[config.mk]
export PLATFORM = asap7
export DESIGN_NAME = exp10_fixed
export DESIGN_NICKNAME = d
export VERILOG_FILES = /design/src/rtl/exp10_pkg.sv /design/src/rtl/exp10_shift_sat.sv /design/src/rtl/qmult.sv /design/src/rtl/exp10_fixed.sv
export SDC_FILE = /design/constraint.sdc
export NUM_CORES = 2
export LEC_CHECK = 0
export ABC_CLOCK_PERIOD_IN_PS = 5320
export BUFFER_PORTS_ARGS = -buffer_cell BUFx4_ASAP7_75t_R
export CAP_MARGIN = 10
export CORE_AREA = 1 1 46.3 46.5
export CORNER = WC
export CTS_CLUSTER_SIZE = 25
export DETAILED_ROUTE_END_ITERATION = 10
export DIE_AREA = 0 0 47.3 47.5
export GPL_TIMING_DRIVEN = 1
export SYNTH_ARGS = -nofsm -noshare
export SYNTH_HDL_FRONTEND = slang
export SYNTH_SLANG_ARGS = --single-unit
[constraint.sdc]
# times in ps, capacitances in fF
create_clock -name clk -period 5320 [get_ports clk]
set_clock_uncertainty 10 [all_clocks]
set_input_delay 1596 -clock clk [delete_from_list [all_inputs] [get_ports clk]]
set_output_delay 1596 -clock clk [all_outputs]
set_load 3 [all_outputs]
[src/rtl/exp10_pkg.sv]
`default_nettype none
// ============================================================================
// Module  : exp10_pkg
// Brief   : Q16.16 constants, 1/n table and state encoding for exp10_fixed.
// Revision: 1.0 - initial release
// ============================================================================
package exp10_pkg;

    localparam logic signed [31:0] LOG2_10       = 32'sh0003526A;
    localparam logic signed [31:0] LOG2_10_DIV20 = 32'sh00002A85;
    localparam logic signed [31:0] LN2           = 32'sh0000B172;
    localparam logic signed [31:0] ONE           = 32'sh00010000;

    typedef enum logic [2:0] {
        S_IDLE   = 3'd0,
        S_SCALE  = 3'd1,
        S_SPLIT  = 3'd2,
        S_SERIES = 3'd3,
        S_SHIFT  = 3'd4,
        S_DONE   = 3'd5
    } state_t;

    // 1/n in Q16.16 for the Taylor coefficients of e^z
    function automatic logic signed [31:0] recip(input logic [3:0] n);
        case (n)
            4'd1:    recip = 32'sd65536;
            4'd2:    recip = 32'sd32768;
            4'd3:    recip = 32'sd21845;
            4'd4:    recip = 32'sd16384;
            4'd5:    recip = 32'sd13107;
            4'd6:    recip = 32'sd10923;
            4'd7:    recip = 32'sd9362;
            4'd8:    recip = 32'sd8192;
            default: recip = 32'sd0;
        endcase
    endfunction

endpackage
`default_nettype wire

[src/rtl/exp10_shift_sat.sv]
`default_nettype none
// ============================================================================
// Module  : exp10_shift_sat
// Brief   : Scales the [1,2) mantissa by 2^k with saturation and underflow.
// Revision: 1.0 - initial release
// ============================================================================
module exp10_shift_sat #(
    parameter int Q = 16,
    parameter int N = 32
) (
    input  logic signed [N-1:0]   sum,
    input  logic signed [N-Q-1:0] k,
    output logic signed [N-1:0]   out_x,
    output logic                  overflow
);

    localparam int KW = N - Q;
    localparam logic signed [KW-1:0] K_MAX = KW'(N - Q - 2);
    localparam logic signed [KW-1:0] K_MIN = KW'(-(Q + 1));

    logic signed [KW-1:0] w_neg_k;

    assign w_neg_k = -k;

    always_comb begin
        out_x    = '0;
        overflow = 1'b0;
        if (k > K_MAX) begin
            out_x    = {1'b0, {(N-1){1'b1}}};
            overflow = 1'b1;
        end else if (k < K_MIN) begin
            out_x = '0;
        end else if (!k[KW-1]) begin
            out_x = sum << k;
        end else begin
            out_x = sum >>> w_neg_k;
        end
    end

endmodule
`default_nettype wire

[src/rtl/qmult.sv]
`default_nettype none
// ============================================================================
// Module  : qmult
// Brief   : Signed fixed-point multiply, full product truncated to Q format.
// Revision: 1.0 - initial release
// ============================================================================
module qmult #(
    parameter int Q = 16,
    parameter int N = 32
) (
    input  logic signed [N-1:0] a,
    input  logic signed [N-1:0] b,
    output logic signed [N-1:0] y
);

    logic signed [2*N-1:0] w_full;

    assign w_full = (2*N)'(a) * (2*N)'(b);
    assign y      = w_full[N-1+Q:Q];

endmodule
`default_nettype wire

[src/rtl/exp10_fixed.sv]
`default_nettype none
// ============================================================================
// Module  : exp10_fixed
// Brief   : Sequential Q16.16 antilog, out_x = 10^in_x (10^(in_x/20) when
//           EXP10_DB20_EN is defined), via 2^k * e^(f*ln2) Taylor series.
// Revision: 1.0 - initial release
// ============================================================================
module exp10_fixed #(
    parameter int Q     = 16,
    parameter int N     = 32,
    parameter int TERMS = 6
) (
    input  logic                clk,
    input  logic                rst,
    input  logic                start_exp10,
    input  logic signed [N-1:0] in_x,
    output logic signed [N-1:0] out_x,
    output logic                done_exp10,
    output logic                busy,
    output logic                overflow
);
    import exp10_pkg::*;

`ifdef EXP10_DB20_EN
    localparam logic signed [N-1:0] SCALE_C = LOG2_10_DIV20;
`else
    localparam logic signed [N-1:0] SCALE_C = LOG2_10;
`endif
    localparam logic [3:0] LAST_N = 4'(TERMS - 1);

    state_t                r_state;
    logic signed [N-1:0]   r_x, r_y, r_z, r_term, r_sum;
    logic signed [N-Q-1:0] r_k;
    logic [3:0]            r_n;

    logic signed [N-1:0]   w_a, w_b, w_p0, w_p1, w_recip, w_frac;
    logic signed [N-1:0]   w_shift_out;
    logic                  w_shift_ovf;

    assign w_frac  = {{(N-Q){1'b0}}, r_y[Q-1:0]};
    assign w_recip = recip(r_n);

    // The first multiplier is time-shared: scale, then f*ln2, then term*z
    always_comb begin
        w_a = r_term;
        w_b = r_z;
        case (r_state)
            S_SCALE: begin
                w_a = r_x;
                w_b = SCALE_C;
            end
            S_SPLIT: begin
                w_a = w_frac;
                w_b = LN2;
            end
            default: ;
        endcase
    end

    qmult #(.Q(Q), .N(N)) u_mul_a (.a(w_a),  .b(w_b),     .y(w_p0));
    qmult #(.Q(Q), .N(N)) u_mul_b (.a(w_p0), .b(w_recip), .y(w_p1));

    exp10_shift_sat #(.Q(Q), .N(N)) u_shift_sat (
        .sum      (r_sum),
        .k        (r_k),
        .out_x    (w_shift_out),
        .overflow (w_shift_ovf)
    );

    always_ff @(posedge clk) begin
        if (rst) begin
            r_state    <= S_IDLE;
            out_x      <= '0;
            done_exp10 <= 1'b0;
            busy       <= 1'b0;
            overflow   <= 1'b0;
        end else begin
            done_exp10 <= 1'b0;
            case (r_state)
                S_IDLE: begin
                    if (start_exp10) begin
                        r_x     <= in_x;
                        busy    <= 1'b1;
                        r_state <= S_SCALE;
                    end
                end
                S_SCALE: begin
                    r_y     <= w_p0;
                    r_state <= S_SPLIT;
                end
                S_SPLIT: begin
                    r_k     <= r_y[N-1:Q];
                    r_z     <= w_p0;
                    r_term  <= ONE;
                    r_sum   <= ONE;
                    r_n     <= 4'd1;
                    r_state <= S_SERIES;
                end
                S_SERIES: begin
                    r_term <= w_p1;
                    r_sum  <= r_sum + w_p1;
                    r_n    <= r_n + 4'd1;
                    if (r_n == LAST_N) begin
                        r_state <= S_SHIFT;
                    end
                end
                S_SHIFT: begin
                    out_x      <= w_shift_out;
                    overflow   <= w_shift_ovf;
                    done_exp10 <= 1'b1;
                    r_state    <= S_DONE;
                end
                S_DONE: begin
                    busy    <= 1'b0;
                    r_state <= S_IDLE;
                end
                default: r_state <= S_IDLE;
            endcase
        end
    end

endmodule
`default_nettype wire
# Yosys cells after proc, flatten, opt, wreduce, memory -nomap -nowiden
# Memory sizes are Yosys's and may differ from the RTL's. A register that Yosys moved wholly into a read port is not among the register bits.
# Cells that the tools add are included.
# op_classes
addsub,3
n_mul,2
magnitude_cmp,2
n_eq_ne,8
shifts,2
n_mux,16
n_bitwise,1
reduce_logical,9
# ops
cell,n
32-bit case mux with 2 select lines,4
32-bit by 32-bit multiplier with 48-bit output,2
32-bit 2-to-1 mux,3
32-bit adder,1
32-bit by 16-bit << shifter with 32-bit output,1
32-bit by 16-bit >>> shifter with 32-bit output,1
"16-bit by 5-bit greater-than comparator with 1-bit output, second input constant",1
"16-bit by 6-bit less-than comparator with 1-bit output, second input constant",1
16-bit negator,1
3-bit case mux with 5 select lines,1
2-bit AND reduction,5
4-bit case mux with 2 select lines,1
"3-bit by 2-bit == test with 1-bit output, second input constant",2
"3-bit == test, second input constant",2
3-bit 2-to-1 mux,2
"4-bit by 1-bit adder with 4-bit output, second input constant",1
"4-bit by 3-bit == test with 1-bit output, second input constant",1
4-bit 2-to-1 mux,1
"2-bit != test, second input constant",2
2-bit nonzero test,2
"3-bit by 1-bit == test with 1-bit output, second input constant",1
3-bit zero test,1
1-bit 2-to-1 mux,3
3-bit AND reduction,1
other kinds (2),2
# word_totals
regBits,218
romBits,272
input_bits,35
out_inout_bits,35
wordCells,56
mem_count,1
# mem_list
memory,words,word_bits,rd,rd_ports_with_merged_regs,write_ports,line,text
(name not given),16,17,1,1,0,exp10_pkg.sv:25,case (n)

# Longest topological paths before layout
# logic_depth
depth_word,6
mapped_depth,80
mapped_depth_nobuf,73

# Modules after synthesis
# Synthesis repeated with hierarchy kept, for this count alone.
# unflattened
hier_cells,10578
hier_area_um2,1094.506
# by_module_without_submodules
mod,instances,cells_per_inst,area_per_inst_um2,seq_area_each_um2
qmult,2,4160,417.950,0.000
exp10_fixed,1,1391,175.120,67.360
exp10_shift_sat,1,867,83.485,0.000

# Worst setup path before layout
# Ideal clock, no wire load.
# synth_timing
kind,register to register
start,register r_state[1]
end,register r_sum[31]
setup_time_ps,29.0
t_arrival_ps,3886.4
required_time_ps,5281.0
slack_ps,1394.7
path_stages_with_launch,75
n_path_buf,8
period_less_slack_ps,3925.3
path_cell_list,DFFHQNx1 -> XOR2x2 -> AND2x2 -> BUFx2 -> BUFx2 -> BUFx2 -> OA22x2 -> OA21x2 -> BUFx2 -> BUFx2 -> BUFx2 -> NOR2x1 -> FAx1 -> INVx1 -> FAx1 -> INVx1 -> FAx1 -> INVx1 -> [... 39 more ...] -> FAx1 -> XOR2x2 -> NAND2x1 -> OAI21x1 -> NOR2x1 -> OA211x2 -> AOI211x1 -> XNOR2x2 -> OR4x1 -> OA211x2 -> OA21x2 -> OA211x2 -> OA211x2 -> OA211x2 -> OA21x2 -> XOR2x2 -> AND3x1 -> AO21x1
# synth_via
elab_chain_len,6
# synth_lines
element,line,text
from (decl),exp10_fixed.sv:31,state_t r_state;
from (signal assigned),exp10_fixed.sv:72,r_state <= S_IDLE;
from (signal assigned),exp10_fixed.sv:84,r_state <= S_SCALE;
from (signal assigned),exp10_fixed.sv:89,r_state <= S_SPLIT;
3-bit by 2-bit == test with 1-bit output / 3-bit by 1-bit == test with 1-bit output (equally long branches),"exp10_fixed.sv:47, exp10_fixed.sv:79",
32-bit case mux with 2 select lines,exp10_fixed.sv:47,case (r_state)
32-bit by 32-bit multiplier with 48-bit output (2 in series),qmult.sv:18,assign w_full = (2*N)'(a) * (2*N)'(b);
32-bit adder,exp10_fixed.sv:101,r_sum <= r_sum + w_p1;
32-bit case mux with 2 select lines,exp10_fixed.sv:79,case (r_state)
to (signal assigned),exp10_fixed.sv:101,
to (decl),exp10_fixed.sv:32,"logic signed [N-1:0] r_x, r_y, r_z, r_term, r_sum;"
# Parallel ways exist; a longest one is shown, timed or not.
# A chain may end at the register's enable or synchronous reset.

# Final worst setup path
# layout_timing
start,register r_state[2]
end,register r_sum[31]
# Same word-level chain as after synthesis.

==> Flow_metrics.wiki <==
{| class="wikitable"
! Metric !! Value
|-
| Final setup slack of the worst path || 1020 ps
|-
| Category of the worst setup path launch point || flop
|-
| Max Freq || 233 MHz
|-
| Nature of the critical path endpoint || flop
|-
| Fin nets || between 9000 and 10000
|-
| I/O pin count || 70
|-
| Outcome || completed
|-
| Number of max-capacitance violations reported || 0
|-
| Depth of the CTS H-tree || 1
|-
| Max FO, Critical Path || 40
|-
| Area of the mapped netlist || 919 sq um
|-
| Most frequent cells in the layout || INVx1 (2032), FAx1 (1182), NOR2x1 (1149)
|-
| Post-Place Setup Slack || 1056 ps
|-
| Area occupied by multi-input gates || 725 sq um
|-
| Post-CTS Setup Inserts || 0
|-
| Global-route congestion overflow total || 0
|-
| Fill cell instance count of the final layout || 10766
|-
| Cells after synthesis || 8423
|-
| Clock sink count || 231
|-
| CP arrival || 4378 ps
|-
| Most crowded layer after global routing || M2
|-
| Count of final setup violators || 0
|-
| Most frequent standard cell in the layout excluding fill and tap cells || INVx1
|-
| Initial core utilization || 44.8%
|-
| Horizontal extent of the die || 47.3 microns
|-
| Final Max Tran Viols || 0
|-
| Part of the Yosys area used for sequential elements || 7.33%
|-
| Count of different cell masters after synthesis || 41
|-
| Worst path required time || 5398 ps
|-
| Worst setup path category || reg2reg
|-
| Post-Synthesis Mean Instance Area || around 0.11 sq um
|-
| Die Footprint || 0.00225 sq mm
|-
| Final weighted congestion in routability-driven placement || 0.647
|-
| Number of buffers between clock root and the deepest sink || 3
|-
| Final HPWL DP || 20.2 mm
|-
| Number of DRC violations after detailed-routing iteration 0 || 1554
|-
| IO buf count || 69
|-
| Path type of the worst min-delay path || reg2reg
|-
| RSZ-0062 raised after global routing || false
|-
| Crit-path leading delay family || adder cells
|-
| Clock network latency to the later pin of the worst-skew pair || approximately 110 ps
|-
| Final antenna-violating net count || 0
|-
| Most used cell, CP || FAx1
|-
| Source of the critical timing path || r_state[2]
|-
| Vias in the first global route || slightly above 60000
|-
| Largest stage delay on the critical path || 181 ps
|-
| Flops & latches, synth || between 200 and 250
|-
| Maximum number of pins on one net before global-route repair || 52
|-
| GR Util M4 || 3.92%
|-
| Slew at the pin closest to its max-slew limit || roughly 280 ps
|-
| Overall routing resource usage || 13.0%
|-
| Register Area || around 68 sq um
|-
| Fin crit period || 4300 ps
|-
| CTS tree || done
|-
| Aggregate negative setup slack || 0 ps
|-
| Number of buffers added by the clock tree synthesis step || 17
|-
| Number of buffers inserted by hold repair at cts || 0
|-
| Final Cycle Share || about 81%
|-
| P&R area growth vs syn || 0.109%
|-
| Core region area || around 0.002 sq mm
|-
| Clock root buffer master || BUFx16f
|-
| Post-detailed-route wirelength per cell || between 2 and 3 microns
|-
| Total nets after synthesis || 9640
|-
| Detailed-route vias per instance || 7.60
|-
| Placement row count || 168
|-
| Global routing usage on M2 || 29.1%
|-
| Resized cells post-CTS || 0
|-
| M3 global-route usage || 27.7%
|-
| Highest-delay cell along the critical path || DFFHQNx2
|-
| Die height || 47.5 microns
|-
| Proportion of layout cells with a drive suffix above 1 || 29.0%
|-
| Final routed wirelength across all metal layers || approximately 24 mm
|-
| Global-route wire length before repair || about 36 mm
|-
| DRC || 0
|-
| Clk slew on worst S/H paths || 22 ps
|-
| Number of buffer and inverter stages on the critical path || 11
|-
| Pre-Repair DR Iteration Count || 7
|-
| Reg2Reg Launch Point || r_state[2]
|-
| Number of inserted diodes || 0
|-
| Remaining max-slew budget at the tightest pin || 11.3%
|-
| Synthesis Warnings || 1
|-
| Overall via count from detail_route || 64845
|-
| Hold path startpoint || r_term[0]
|-
| Final count of hold timing violations || 0
|}
[cells by family after synthesis]
kind of cell | synth area share (%)
buffers and inverters | 13.8
AND/OR/NAND/NOR | 23.3
adder cells (fa/ha/maj) | 29.6
AO/OA/AOI/OAI | 12.1
XOR/XNOR | 13.8
flip-flops | 7.33
[metal layers]
layer	vias up	part of all wire [%]	wire length, microns
M1	21848	-	-
M2	38375	33	8100
M3	4307	51	12500
M4	309	13	3060
M5	6	2.8	674
M6	0	0.025	6
M7	-	0	0
[metrics by stage]
| stage | instance area [sq um] | cells | hold slack (ps) | util (%) |
|---|---|---|---|---|
| floorplan | 919 | 8423 | 64.3 | - |
| global placement | 910 | 8506 | 71.5 | 44.3 |
| detailed placement | 910 | 8506 | 70.7 | 44.3 |
| CTS | 920 | 8536 | 72.6 | 44.8 |
| global route | 920 | 8536 | 76.3 | 44.8 |
| finish | 920 | 8536 | 72.6 | 44.8 |
[final timing paths]
check / endpoint / slack, ps / cells after the start
hold reg to reg: r_term[0] / 73 / 1
hold / removal: r_term[0] / 73 / 1
setup / recovery: r_sum[31] / 1020 / 65
setup reg to reg: r_sum[31] / 1020 / 65
[final cells by class]
class	instances	share of cell area (%)
clock buffer	22	0.903
multi-input combinational	5642	78.8
sequential	231	7.35
timing repair buffer	178	1.66
clock inverter	8	0.242
inverter	2034	9.67
tap	421	1.33
[registers in the layout, summed over array words and instances, names as in the netlist]
register	count
out_x	32
overflow	1
busy	1
r_x	32
w_recip	13
r_y	32
r_sum	32
r_state	3
r_z	32
r_n	4
done_exp10	1
r_term	32
r_k	16
[cells in the mapped netlist (all sizes together)]
cell / number / area, sq um
NOR3: 5 / 0.802
AO221: 9 / 1.31
OR4: 38 / 3.88
AND4: 24 / 2.45
OR2: 415 / 36.3
XNOR2: 555 / 89.0
AOI21: 119 / 13.9
OA21: 196 / 20.0
NAND2: 149 / 13.1
NAND3: 10 / 1.60
AOI22: 5 / 0.729
MAJ: 238 / 31.2
OA211: 101 / 11.8
OA222: 7 / 1.22
AO32: 14 / 1.63
AO31: 5 / 1.17
FA: 1182 / 241
AOI211: 13 / 2.27
AO21: 358 / 31.3
OR3: 206 / 18.0
AND3: 113 / 9.89
DFFHQN: 231 / 67.4
OAI22: 59 / 8.60
INV: 2034 / 89.0
AO211: 8 / 1.87
OA31: 4 / 0.875
OAI21: 61 / 7.12
AO22: 13 / 1.71
OR5: 10 / 1.17
OA33: 5 / 0.729
XOR2: 236 / 37.8
OA221: 1 / 0.233
AND2: 294 / 25.9
BUF: 516 / 37.7
OA22: 33 / 4.81
NOR2: 1149 / 101
AND5: 7 / 0.816
Power is not shown: default switching activity piles up to over one toggle a cycle in this logic, so the estimate is an artifact.
